## src/rtl/ahb_bridge_arbiter_pkg.sv

```systemverilog
// ahb_arb_pkg: shared types for the AHB bridge round-robin arbiter.
// Transfer encodings follow the AHB HTRANS/HRESP field values.
package ahb_arb_pkg;

  typedef enum logic [1:0] {
    HT_IDLE   = 2'b00,
    HT_BUSY   = 2'b01,
    HT_NONSEQ = 2'b10,
    HT_SEQ    = 2'b11
  } htrans_t;

  typedef enum logic [1:0] {
    HRESP_OKAY  = 2'b00,
    HRESP_ERROR = 2'b01
  } hresp_t;

  // IDLE -> ADDR (address phase) -> DATA (data phase) -> COMPLETE -> IDLE
  typedef enum logic [1:0] {
    ST_IDLE     = 2'b00,
    ST_ADDR     = 2'b01,
    ST_DATA     = 2'b10,
    ST_COMPLETE = 2'b11
  } arb_state_t;

endpackage

```

## src/rtl/ahb_bridge_arbiter_rr_pick.sv

```systemverilog
// rr_pick: combinational round-robin selector. Returns the first set request
// at or above ptr_i, wrapping to the lowest set request when none is above.
module rr_pick #(
  parameter int NUM_REQ = 4,
  parameter int IW      = (NUM_REQ > 1) ? $clog2(NUM_REQ) : 1
) (
  input  logic [NUM_REQ-1:0] req_i,
  input  logic [IW-1:0]      ptr_i,
  output logic [NUM_REQ-1:0] gnt_o,
  output logic [IW-1:0]      idx_o,
  output logic               valid_o
);

  logic          hi_v;
  logic [IW-1:0] hi_idx;
  logic [IW-1:0] any_idx;

  // Descending scan: the last hit written is the lowest index in each region
  always_comb begin
    hi_v    = 1'b0;
    hi_idx  = '0;
    any_idx = '0;
    valid_o = 1'b0;
    for (int i = NUM_REQ - 1; i >= 0; i--) begin
      if (req_i[i]) begin
        valid_o = 1'b1;
        any_idx = IW'(i);
        if (i >= int'(ptr_i)) begin
          hi_v   = 1'b1;
          hi_idx = IW'(i);
        end
      end
    end
    idx_o = hi_v ? hi_idx : any_idx;
    gnt_o = '0;
    if (valid_o) gnt_o[idx_o] = 1'b1;
  end

endmodule

```

## src/rtl/ahb_bridge_arbiter.sv

```systemverilog
// ahb_bridge_arbiter: shares the bridge AHB slave port among NUM_REQ requesters,
// one single-beat NONSEQ transfer at a time, round-robin order.
// Optional wait-state timeout enabled by defining ARB_TIMEOUT_EN.
// Handshake: a requester holds req high until it sees its done bit for one
// cycle, then drops req; gnt is one-hot for the whole transfer.
module ahb_bridge_arbiter
  import ahb_arb_pkg::*;
#(
  parameter int NUM_REQ     = 4,
  parameter int ADDR_W      = 32,
  parameter int DATA_W      = 32,
  parameter int TIMEOUT_CYC = 16
) (
  input  logic                      Hclk,
  input  logic                      Hresetn,
  input  logic [NUM_REQ-1:0]        req,
  input  logic [NUM_REQ-1:0]        req_write,
  input  logic [NUM_REQ*ADDR_W-1:0] req_addr,
  input  logic [NUM_REQ*DATA_W-1:0] req_wdata,
  output logic [NUM_REQ-1:0]        gnt,
  output logic [NUM_REQ-1:0]        done,
  output logic [DATA_W-1:0]         rdata,
  output logic                      err,
  output logic [1:0]                Htrans,
  output logic [ADDR_W-1:0]         Haddr,
  output logic                      Hwrite,
  output logic [DATA_W-1:0]         Hwdata,
  output logic                      Hreadyin,
  input  logic                      Hreadyout,
  input  logic [1:0]                Hresp,
  input  logic [DATA_W-1:0]         Hrdata,
  output logic [1:0]                dbg_state
);

  localparam int IW = (NUM_REQ > 1) ? $clog2(NUM_REQ) : 1;

  arb_state_t           state_q, state_d;
  logic [IW-1:0]        ptr_q, ptr_d;
  logic [IW-1:0]        idx_q, idx_d;
  logic [DATA_W-1:0]    wdata_q, wdata_d;
  htrans_t              htrans_q, htrans_d;
  logic [ADDR_W-1:0]    haddr_q, haddr_d;
  logic                 hwrite_q, hwrite_d;
  logic [DATA_W-1:0]    hwdata_q, hwdata_d;
  logic [NUM_REQ-1:0]   gnt_q, gnt_d;
  logic [NUM_REQ-1:0]   done_q, done_d;
  logic [DATA_W-1:0]    rdata_q, rdata_d;
  logic                 err_q, err_d;
  logic                 hreadyin_q;

  logic [NUM_REQ-1:0]   pick_gnt;
  logic [IW-1:0]        pick_idx;
  logic                 pick_valid;
  logic                 timeout;

  rr_pick #(.NUM_REQ(NUM_REQ), .IW(IW)) u_pick (
    .req_i   (req),
    .ptr_i   (ptr_q),
    .gnt_o   (pick_gnt),
    .idx_o   (pick_idx),
    .valid_o (pick_valid)
  );

`ifdef ARB_TIMEOUT_EN
  localparam int CW = $clog2(TIMEOUT_CYC + 1);
  logic [CW-1:0] wait_q, wait_d;

  // The wait that would bring the count to TIMEOUT_CYC ends the transfer
  assign timeout = ((state_q == ST_ADDR) || (state_q == ST_DATA)) && !Hreadyout &&
                   (wait_q == CW'(TIMEOUT_CYC - 1));

  // Wait counter: cleared while idle (i.e. on entry to ADDR), counts stalls
  always_comb begin
    wait_d = wait_q;
    if (state_q == ST_IDLE) wait_d = '0;
    else if (((state_q == ST_ADDR) || (state_q == ST_DATA)) && !Hreadyout) wait_d = wait_q + 1'b1;
  end

  // Wait counter register
  always_ff @(posedge Hclk or negedge Hresetn) begin
    if (!Hresetn) wait_q <= '0;
    else          wait_q <= wait_d;
  end
`else
  logic [31:0] unused_timeout_cfg;
  assign unused_timeout_cfg = TIMEOUT_CYC;
  assign timeout = 1'b0;
`endif

  // State register
  always_ff @(posedge Hclk or negedge Hresetn) begin
    if (!Hresetn) state_q <= ST_IDLE;
    else          state_q <= state_d;
  end

  // Next-state logic
  always_comb begin
    state_d = state_q;
    case (state_q)
      ST_IDLE:     if (pick_valid) state_d = ST_ADDR;
      ST_ADDR:     if (timeout) state_d = ST_COMPLETE;
                   else if (Hreadyout) state_d = ST_DATA;
      ST_DATA:     if (timeout || Hreadyout) state_d = ST_COMPLETE;
      ST_COMPLETE: state_d = ST_IDLE;
      default:     state_d = ST_IDLE;
    endcase
  end

  // Next values of the registered outputs and transfer latches
  always_comb begin
    ptr_d    = ptr_q;
    idx_d    = idx_q;
    wdata_d  = wdata_q;
    htrans_d = htrans_q;
    haddr_d  = haddr_q;
    hwrite_d = hwrite_q;
    hwdata_d = hwdata_q;
    gnt_d    = gnt_q;
    done_d   = '0;
    rdata_d  = rdata_q;
    err_d    = err_q;
    case (state_q)
      ST_IDLE: begin
        if (pick_valid) begin
          idx_d    = pick_idx;
          gnt_d    = pick_gnt;
          haddr_d  = req_addr[int'(pick_idx) * ADDR_W +: ADDR_W];
          hwrite_d = req_write[pick_idx];
          wdata_d  = req_wdata[int'(pick_idx) * DATA_W +: DATA_W];
          htrans_d = HT_NONSEQ;
        end
      end
      ST_ADDR: begin
        if (timeout) begin
          htrans_d      = HT_IDLE;
          rdata_d       = '0;
          err_d         = 1'b1;
          done_d[idx_q] = 1'b1;
        end else if (Hreadyout) begin
          htrans_d = HT_IDLE;
          hwdata_d = wdata_q;
        end
      end
      ST_DATA: begin
        if (timeout) begin
          rdata_d       = '0;
          err_d         = 1'b1;
          done_d[idx_q] = 1'b1;
        end else if (Hreadyout) begin
          rdata_d       = hwrite_q ? '0 : Hrdata;
          err_d         = (Hresp == HRESP_ERROR);
          done_d[idx_q] = 1'b1;
        end
      end
      ST_COMPLETE: begin
        gnt_d = '0;
        ptr_d = (idx_q == IW'(NUM_REQ - 1)) ? '0 : idx_q + 1'b1;
      end
      default: ;
    endcase
  end

  // Output and latch registers
  always_ff @(posedge Hclk or negedge Hresetn) begin
    if (!Hresetn) begin
      ptr_q      <= '0;
      idx_q      <= '0;
      wdata_q    <= '0;
      htrans_q   <= HT_IDLE;
      haddr_q    <= '0;
      hwrite_q   <= 1'b0;
      hwdata_q   <= '0;
      gnt_q      <= '0;
      done_q     <= '0;
      rdata_q    <= '0;
      err_q      <= 1'b0;
      hreadyin_q <= 1'b1;
    end else begin
      ptr_q      <= ptr_d;
      idx_q      <= idx_d;
      wdata_q    <= wdata_d;
      htrans_q   <= htrans_d;
      haddr_q    <= haddr_d;
      hwrite_q   <= hwrite_d;
      hwdata_q   <= hwdata_d;
      gnt_q      <= gnt_d;
      done_q     <= done_d;
      rdata_q    <= rdata_d;
      err_q      <= err_d;
      hreadyin_q <= 1'b1;
    end
  end

  assign gnt       = gnt_q;
  assign done      = done_q;
  assign rdata     = rdata_q;
  assign err       = err_q;
  assign Htrans    = htrans_q;
  assign Haddr     = haddr_q;
  assign Hwrite    = hwrite_q;
  assign Hwdata    = hwdata_q;
  assign Hreadyin  = hreadyin_q;
  assign dbg_state = state_q;

endmodule

```

## config.mk

```make
export PLATFORM = asap7
export DESIGN_NAME = ahb_bridge_arbiter
export DESIGN_NICKNAME = d
export VERILOG_FILES = /design/src/rtl/ahb_bridge_arbiter_pkg.sv /design/src/rtl/ahb_bridge_arbiter_rr_pick.sv /design/src/rtl/ahb_bridge_arbiter.sv
export SDC_FILE = /design/constraint.sdc
export NUM_CORES = 1
export LEC_CHECK = 0
export BUFFER_PORTS_ARGS = -buffer_cell BUFx4_ASAP7_75t_R
export CORE_UTILIZATION = 45
export CORNER = TC
export DETAILED_ROUTE_END_ITERATION = 7
export HOLD_SLACK_MARGIN = 6.0
export PLACE_DENSITY = 0.76
export SKIP_CTS_REPAIR_TIMING = 1
export SLEW_MARGIN = 20
export SYNTH_ARGS = -nofsm -noshare
export SYNTH_HDL_FRONTEND = slang
export SYNTH_HIERARCHICAL = 1
export SYNTH_MINIMUM_KEEP_SIZE = 0
export SYNTH_SLANG_ARGS = --single-unit
```

## constraint.sdc

```tcl
# times in ps, capacitances in fF
create_clock -name Hclk -period 450 [get_ports Hclk]
set_clock_uncertainty 15 [all_clocks]
set_input_delay 45 -clock Hclk [delete_from_list [all_inputs] [get_ports Hclk]]
set_output_delay 45 -clock Hclk [all_outputs]
set_load 5 [all_outputs]
```

After elaboration in Yosys (flattened, before gate mapping) --
Index checks and enable logic that the tools add are counted.
Word-level totals: flip-flop bits (word level) 146, logic and storage cells 81, bits of input ports 301
Cells by class: muxes and demuxes 40, magnitude comparators 7, reductions and logical operators 11, shift operators 2, equality and inequality tests 8, add/sub/neg operators 1
Operators by type and width (number):
- 128-bit by 8-bit indexed part select with 32-bit output | 2
- 2-bit 2-to-1 mux | 17
- 32-bit 2-to-1 mux | 1
- 1-bit 2-to-1 mux | 13
- 4-bit 2-to-1 mux | 3
- 2-bit case mux with 4 select lines | 1
- 4-bit case mux with 2 select lines | 1
- 2-bit AND reduction | 4
- 2-bit == test, second input constant | 3
- 2-bit by 3-bit less-than comparator with 1-bit output, second input constant | 2
- 2-bit != test, second input constant | 3
- 3-bit AND reduction | 2
- 1-bit demux with 2-bit select | 2
- 2-bit by 1-bit == test with 1-bit output, second input constant | 2
- 1-bit by 2-bit greater-or-equal comparator with 1-bit output, first input constant | 2
- 2-bit by 1-bit greater-or-equal comparator with 1-bit output, second input constant | 2
- 2-bit case mux with 2 select lines | 1
- 2-bit nonzero test | 2
- 2-bit by 1-bit adder with 2-bit output, second input constant | 1
- 1-bit binary-select mux with 2-bit select | 1
- 2-bit greater-or-equal comparator, first input constant | 1
- 1-bit logical AND | 2
- 2-bit logical NOT | 1

Logic depth before layout (Yosys ltp) --
Gate-level depths: netlist of run 1.
word-level depth 14, gate-level depth with buffers 11

By module --
Netlist of run 1, hierarchy kept.
By module, submodules not included:
- ahb_bridge_arbiter | times used 1, seq. area each 54.967 µm², area each 121.918 µm², cells each 873
- rr_pick | times used 1, seq. area each 0.000 µm², area each 3.558 µm², cells each 33

Worst setup path after synthesis of run 1 --
Ideal clock, no wire load.
path type flip-flop to flip-flop, from register ptr_q[1], to register haddr_q[27], in the netlist Haddr[27], cell stages (with the launch flop) 12, slack 101.0 ps, data required time 426.4 ps, setup time 8.6 ps, arrival time 325.3 ps, buffers on the path 3, cells stage by stage DFFASRHQNx1 -> INVx1 -> BUFx12f -> INVx5 -> NAND2x2 -> AO21x1 -> AND3x1 -> INVx2 -> BUFx2 -> BUFx2 -> OA211x2 -> AO221x2
Between the ends: longest elaborated chain between the ends 9
RTL lines:
- start, declared | RTL line ahb_bridge_arbiter.sv:38 | logic [IW-1:0] ptr_q, ptr_d;
- start signal, assigned | RTL line ahb_bridge_arbiter.sv:179 | ptr_q <= ptr_d;
- 2-bit greater-or-equal comparator | RTL line ahb_bridge_arbiter_rr_pick.sv:28 | if (i >= int'(ptr_i)) begin
- 2-bit 2-to-1 mux or 1-bit 2-to-1 mux (tied branches) | RTL line ahb_bridge_arbiter_rr_pick.sv:28
- 2-bit 2-to-1 mux or 1-bit 2-to-1 mux (tied branches) | RTL line ahb_bridge_arbiter_rr_pick.sv:25 | if (req_i[i]) begin
- 2-bit 2-to-1 mux or 1-bit 2-to-1 mux (tied branches) | RTL line ahb_bridge_arbiter_rr_pick.sv:28
- 2-bit 2-to-1 mux or 1-bit 2-to-1 mux (tied branches) | RTL line ahb_bridge_arbiter_rr_pick.sv:25
- 2-bit 2-to-1 mux or 1-bit 2-to-1 mux (tied branches) | RTL line ahb_bridge_arbiter_rr_pick.sv:28
- 2-bit 2-to-1 mux or 1-bit 2-to-1 mux (tied branches) | RTL line ahb_bridge_arbiter_rr_pick.sv:25
- 2-bit 2-to-1 mux (*) | RTL line ahb_bridge_arbiter_rr_pick.sv:34 | idx_o = hi_v ? hi_idx : any_idx;
- named net pick_idx[0] | RTL line ahb_bridge_arbiter.sv:52 | logic [IW-1:0] pick_idx;
- 128-bit by 8-bit indexed part select with 32-bit output (*) | RTL line ahb_bridge_arbiter.sv:127 | haddr_d = req_addr[int'(pick_idx) * ADDR_W +: ADDR_W];
- end signal, assigned | RTL line ahb_bridge_arbiter.sv:183 | haddr_q <= haddr_d;
- end, declared | RTL line ahb_bridge_arbiter.sv:42 | logic [ADDR_W-1:0] haddr_q, haddr_d;
The timed path passes the listed nets; every way through them passes the cells marked *. A chain may end at the register's enable or synchronous reset.

Final worst setup path of run 1 --
from register ptr_q[1], to register haddr_q[23], in the netlist Haddr[23]
Same word-level chain as after synthesis.

==> run summary, run 1 <==
Number of search-and-repair iterations in the first detailed-routing pass = 4
Cell row count = 61
Largest buffer count on any clock path = 2
Placeable Area = 274 sq um
Drt initial violations = 304
Top FF cell, synth = DFFASRHQNx1_ASAP7_75t_R
Starting utilization of the core area = 0.458
Max-slew headroom at the worst pin = 0.258
TritonCTS clock tree = built
Area of all sequential standard cells = 55.0 sq um
Power density over cell area = 13700 nW/um^2
Mean cell area of the mapped netlist = 0.138 sq um
Dominant cell type by area after synthesis = DFFASRHQNx1_ASAP7_75t_R
Final hold violations = 0
Post-synth ARST share = 1.00
Number of fill cells in the layout = 1435
Clock sinks = 145
Vias in the first global route = 10300
Post-route DRC violation count = 0
Class of the most critical setup path = reg2reg
GRT Total Usage = 0.124
Number of vias per cell = 6.82
M4 Routed Length = 614 um
Area added between synthesis and finish = 51.4%
Reg-to-reg slack, setup = 10 ps
Overall die width = 18.7 um
Count of antenna-violating nets left after detailed routing = 0
Inserted Clock Buffers = 17
Result of the run = complete, no violations
ANT cells = 0
Share of the clock period used by the worst path after layout = 0.977
#FFs+latches synth = 145
Reported max-cap violation count = 0
Ys Warns = 33
Pin count of the biggest net entering global routing = 103
Setup TNS = 0 ps
Worst R2R End = Haddr[23]
Core Util, Final = 0.694
Cell at the root of the clock tree = BUFx4_ASAP7_75t_R
Cell area after synthesis = 125 sq um
Area occupied by multi-input gates = 55.5 sq um
Worst EP arrival = 502 ps
Total via count in the routed design = 11800
R2R Path Start = ptr_q[1]
Count of port buffers added during placement = 409
Pin slew with the least headroom to its limit = 237 ps
Routed length per placed instance = 2.23 um
Final setup vio count = 0
Final number of max-transition violations = 0
Count of different cell masters after synthesis = 38
Post-synthesis instance total = 906
Highest clock rate = 2.28 GHz
Setup repair after global routing missed its margin = no
Hold worst-path end = rdata[18]
M2 wire length = 1190 um
Synth top area share = 0.438
First-pass GRT wire length = 5460 um
Wire length after detailed routing = 3860 um
Total die area = 350 sq um
Clock input transition at the sequential cells of the worst setup and hold paths = 17 ps
Share of post-route cells with drive strength above 1 = 0.559
Num ports = 412
Placed wire-length estimate = 2710 um
H-tree depth = 4
Length of routed M3 wiring = 1790 um
Biggest area contributors in the synthesized netlist = DFFASRHQNx1_ASAP7_75t_R, AO21x1_ASAP7_75t_R, OA211x2_ASAP7_75t_R
CP startpoint kind = flip-flop
Critical Path Fanout Max = 102
Type of destination of the critical path = flip-flop
Routability Congestion = 0.582
Leakage = 152 nW
Gr ovfl total = 0
Skew-Pair Late Insertion Delay = 86 ps
Worst Min Path Start = Hrdata[18]
Die height = 18.7 um
Post-synthesis sequential area ratio = 0.438
Endpoint required time on the critical path = 512 ps
Instance count along the most critical hold path = 4
Startpoint of the worst setup timing path = ptr_q[1]
Final critical path time including I/O delays and setup = 440 ps
Depth of the worst register-to-register path = 10
Nets = 1896
Min-Delay Path Class = in2reg
Worst vdd ir = 0.00768 V
-- final cells by class --
cell class | count | area share
clock buffers | 20 | 0.0196
clock inverters | 12 | 0.00752
inverters | 152 | 0.0355
multi-input cells | 518 | 0.292
flip-flops and latches | 145 | 0.289
well taps | 122 | 0.0187
tie cells | 147 | 0.0338
repair buffers | 614 | 0.303
-- report_power, final --
part	leakage [nW]	internal [W]	switching, W
logic	120	0.000748	0.000774
clock network	7.00	0.000185	0.000170
registers	24.7	0.000633	0.0000974
-- registers in the layout (all words and copies together) (netlist names) --
name / cells
done: 4
Hwdata: 32
err: 1
Haddr: 32
ptr_q: 2
Htrans: 1
gnt: 4
rdata: 32
idx_q: 2
dbg_state: 2
Hwrite: 1
wdata_q: 32
-- layer usage --
| metal | part of all wire | track usage | vias up |
|---|---|---|---|
| M3 | 0.46 | 0.225 | 1004 |
| M4 | 0.16 | 0.0787 | 234 |
| M1 | - | - | 4399 |
| M6 | 0 | 0 | 0 |
| M7 | 0 | 0 | - |
| M2 | 0.31 | 0.262 | 6160 |
| M5 | 0.069 | 0.0559 | 0 |
-- synthesized netlist by cell type (2+ instances only) --
cell	n
AND2x2_ASAP7_75t_R	66
AND3x1_ASAP7_75t_R	10
AND4x1_ASAP7_75t_R	32
AND5x1_ASAP7_75t_R	33
AO21x1_ASAP7_75t_R	112
AO221x1_ASAP7_75t_R	25
AO221x2_ASAP7_75t_R	40
AO22x1_ASAP7_75t_R	4
AOI21x1_ASAP7_75t_R	34
BUFx12f_ASAP7_75t_R	6
BUFx2_ASAP7_75t_R	69
BUFx3_ASAP7_75t_R	8
BUFx6f_ASAP7_75t_R	6
DFFASRHQNx1_ASAP7_75t_R	145
INVx1_ASAP7_75t_R	149
INVx2_ASAP7_75t_R	2
NAND2x1_ASAP7_75t_R	5
NOR2x1_ASAP7_75t_R	3
OA211x2_ASAP7_75t_R	68
OA21x2_ASAP7_75t_R	3
OAI21x1_ASAP7_75t_R	2
OR2x2_ASAP7_75t_R	51
OR2x4_ASAP7_75t_R	15
OR3x1_ASAP7_75t_R	4
-- how the worst max path moves through the flow --
| stage | endpoint |
|---|---|
| floorplan | Haddr[27] |
| detailed placement | Haddr[20] |
| finish | Haddr[23] |
| global placement | Haddr[15] |
| CTS | Haddr[14] |
| global route | wdata_q[24] |
-- worst max-delay path: stages, from the launching register on --
cell and delay [ps]:
DFFASRHQNx1_ASAP7_75t_R 63, INVx1_ASAP7_75t_R 56, INVx5_ASAP7_75t_R 20, NAND2x2_ASAP7_75t_R 17
AO21x1_ASAP7_75t_R 21, AND3x1_ASAP7_75t_R 47, INVx3_ASAP7_75t_R 14, BUFx10_ASAP7_75t_R 33
OA211x2_ASAP7_75t_R 53, AO221x2_ASAP7_75t_R 36, BUFx2_ASAP7_75t_R 20
-- metrics by stage --
step / power (W) / setup slack [ps] / cell area, sq um / hold WS, ps / std cells
after floorplan: 0.00178 / 101 / 132 / 8.84 / 1051
after global placement: 0.00214 / 49.5 / 171 / 42.9 / 1513
after detailed placement: 0.00215 / 43.1 / 171 / 43.1 / 1513
after CTS: 0.00250 / 41.7 / 176 / -33.1 / 1545
after global routing: 0.00269 / 2.17 / 190 / 5.76 / 1730
final: 0.00261 / 10.5 / 190 / 10.6 / 1730
-- cells in the final DEF, fill, tap and decap left out, drive strengths merged, types with 33 or more instances in the layout --
cell / synthesis / routed
OA211: 68 / 68
AO221: 65 / 65
AOI21: 34 / 34
AND5: 33 / 33
AND2: 67 / 67
AND4: 33 / 33
OR2: 66 / 66
AO21: 112 / 112
INV: 152 / 163
DFFASRHQN: 145 / 145
TIEHI: 1 / 146
BUF: 89 / 634
-- cell families (layout without fill, tap and decap cells) --
| logic type | Yosys count | count (layout) | share of synthesized area |
|---|---|---|---|
| compound gates | 293 | 293 | 0.267 |
| buf+inv | 241 | 798 | 0.119 |
| simple gates | 224 | 224 | 0.174 |
| flops | 145 | 145 | 0.438 |
| other cells | 2 | 147 | 0.000697 |
| xor+xnor | 1 | 1 | 0.00128 |
No activity file was read; power rests on OpenSTA's default activity.
==> inputs of run 2 (changes only) <==
--- a/config.mk
+++ b/config.mk
@@ -6,11 +6,14 @@
 export NUM_CORES = 1
 export LEC_CHECK = 0
 export BUFFER_PORTS_ARGS = -buffer_cell BUFx4_ASAP7_75t_R
-export CORE_UTILIZATION = 45
+export CELL_PAD_IN_SITES_DETAIL_PLACEMENT = 1
+export CELL_PAD_IN_SITES_GLOBAL_PLACEMENT = 1
+export CORE_UTILIZATION = 38
 export CORNER = TC
 export DETAILED_ROUTE_END_ITERATION = 7
 export HOLD_SLACK_MARGIN = 6.0
-export PLACE_DENSITY = 0.76
+export PLACE_DENSITY_LB_ADDON = 0.1
+export RECOVER_POWER = 50
 export SKIP_CTS_REPAIR_TIMING = 1
 export SLEW_MARGIN = 20
 export SYNTH_ARGS = -nofsm -noshare
==> run 2 against run 1 <==
  * Clock-buffer cell count grew 6
  * Power grew 1.7%
  * Maximum frequency grew 1.2%
==> run summary, run 2 (same netlist as run 1, synthesis figures left out) <==
Result of the run = complete, no violations
Inserted Clock Buffers = 17 (unchanged)
Placed wire-length estimate = 2890 um (+6.3%)
Pin count of the biggest net entering global routing = 82 (-20%)
Power density over cell area = 13900 nW/um^2 (+1.4%)
Skew-Pair Late Insertion Delay = 85 ps (about the same)
Num ports = 412 (unchanged)
Layer with the highest usage = M2
Share of post-route cells with drive strength above 1 = 0.560 (+0.00109)
Die height = 20.2 um (+7.9%)
Area added between synthesis and finish = 51.9%
Vias in the first global route = 10600 (+3.0%)
Starting utilization of the core area = 0.382 (-0.0758)
Nets = 1900 (+0.21%)
CP startpoint kind = flip-flop
Wire length after detailed routing = 4150 um (+7.4%)
Endpoint required time on the critical path = 511 ps (about the same)
Number of fill cells in the layout = 2502 (+74%)
Number of vias per cell = 6.77 (-0.79%)
Highest clock rate = 2.30 GHz (+1.2%)
Setup TNS = 0 ps (unchanged)
Leakage = 152 nW (+0.29%)
TritonCTS clock tree = built
M2 GRT Util = 0.240 (-0.0215)
Number of search-and-repair iterations in the first detailed-routing pass = 4 (unchanged)
Final cell area excluding filler cells = 191 sq um (+0.31%)
Cell at the root of the clock tree = BUFx4_ASAP7_75t_R
GRT Total Usage = 0.116 (-0.00871)
Total via count in the routed design = 11800 (+0.13%)
Class of the most critical setup path = reg2reg
Worst vdd ir = 0.00353 V (-54%)
ANT cells = 0 (unchanged)
Max-slew headroom at the worst pin = 0.0897 (-0.168)
Overall die width = 20.2 um (+7.9%)
Largest buffer count on any clock path = 2 (unchanged)
Grt M3 use = 0.201 (-0.0240)
Total die area = 407 sq um (+16%)
Type of destination of the critical path = flip-flop
Routability Congestion = 0.597 (+2.7%)
Final hold violations = 0 (unchanged)
Area of all sequential standard cells = 55.0 sq um (unchanged)
Min-Delay Path Class = in2reg
Gr ovfl total = 0 (unchanged)
GR Util M4 = 0.0777 (-0.000958)
Placed Cells = 1526 (+0.86%)
Setup repair after global routing missed its margin = no
Post-route DRC violation count = 0 (unchanged)
H-tree depth = 4 (unchanged)
Final instance count without filler cells = 1746 (+0.92%)
Cell row count = 67 (+9.8%)
Area occupied by multi-input gates = 55.5 sq um (unchanged)
Routed length per placed instance = 2.38 um (+6.4%)
Count of antenna-violating nets left after detailed routing = 0 (unchanged)
Count of port buffers added during placement = 409 (unchanged)
Drt initial violations = 319 (+4.9%)
Most used cells in the layout excluding fill and tap cells = BUFx4_ASAP7_75t_R, BUFx2_ASAP7_75t_R, INVx1_ASAP7_75t_R, TIEHIx1_ASAP7_75t_R, DFFASRHQNx1_ASAP7_75t_R
Clock sinks = 145 (unchanged)
Commonest non-fill, non-tap cell in the layout = BUFx4_ASAP7_75t_R
Placeable Area = 328 sq um (+20%)
Reported max-cap violation count = 0 (unchanged)
Clock input transition at the sequential cells of the worst setup and hold paths = 15 ps (-2 ps)
Final number of max-transition violations = 0 (unchanged)
Post-place instance area = 172 sq um (+0.19%)
Share of the clock period used by the worst path after layout = 0.965 (-0.0120)
Pin slew with the least headroom to its limit = 291 ps (+53.8 ps)
Worst EP arrival = 495 ps (-7 ps)
Final critical path time including I/O delays and setup = 434 ps (-5.42 ps)
Critical Path Fanout Max = 81 (-21%)
First-pass GRT wire length = 5880 um (+7.7%)
Final setup vio count = 0 (unchanged)
run 2: cell types whose count changed in the layout (fill, tap and decap cells not counted), moves of 2 or more:
cell               delta
INVx3_ASAP7_75t_R     +3
BUFx2_ASAP7_75t_R     +6
INVx6_ASAP7_75t_R     -2
INVx4_ASAP7_75t_R     -3
INVx5_ASAP7_75t_R     -2
BUFx8_ASAP7_75t_R     +4
run 2: final cells by class:
type	instances	area share
sequential	145	0.288
multi-input combinational	518	0.291
tie	147	0.0337
timing repair buffer	618	0.302
inverter	152	0.0354
tap	134	0.0205
clock buffer	26	0.0259
clock inverter	6	0.00252
run 2: critical path: stages, from the launching register on:
cell and delay (ps):
DFFASRHQNx1_ASAP7_75t_R 64, INVx1_ASAP7_75t_R 56, INVx5_ASAP7_75t_R 20, NAND2x2_ASAP7_75t_R 17, AO21x1_ASAP7_75t_R 20, AND3x1_ASAP7_75t_R 48
INVx3_ASAP7_75t_R 16, BUFx10_ASAP7_75t_R 32, AO21x1_ASAP7_75t_R 47, AO221x1_ASAP7_75t_R 30, BUFx2_ASAP7_75t_R 20
run 2: through the flow:
stage          power, W  hold slack (ps)  utilization  setup WS (ps)
2_1_floorplan   0.00178             8.84            -            101
3_3_place_gp    0.00214             43.0        0.523           56.4
3_5_place_dp    0.00215             43.1        0.523           56.8
4_1_cts         0.00254            -46.6        0.539           51.6
5_1_grt         0.00274             5.66        0.581           5.62
6_report        0.00265             10.3        0.581           15.9
run 2: layer usage:
metal | vias to the layer above | wire length, um
M5 | 2 | 292
M7 | - | 0
M3 | 849 | 1870
M6 | 0 | 0
M4 | 221 | 585
M1 | 4407 | -
M2 | 6333 | 1400
run 2: where the power goes:
| group | internal, W | switching (W) | leakage, nW |
|---|---|---|---|
| registers | 0.000634 | 0.0000961 | 24.7 |
| logic | 0.000759 | 0.000780 | 120 |
| clock network | 0.000228 | 0.000155 | 7.75 |
run 2: worst paths after layout:
path	start	end	slack, ps	cells past startpoint
setup reg to reg	ptr_q[1]	wdata_q[28]	16	10
min in group asynchronous	Hresetn	Haddr[27]	21	4
hold / removal	Hrdata[26]	rdata[26]	10	4
setup / recovery	ptr_q[1]	wdata_q[28]	16	10
hold reg to reg	Hwdata[25]	Hwdata[25]	42	1
max in group asynchronous	Hresetn	rdata[26]	291	4
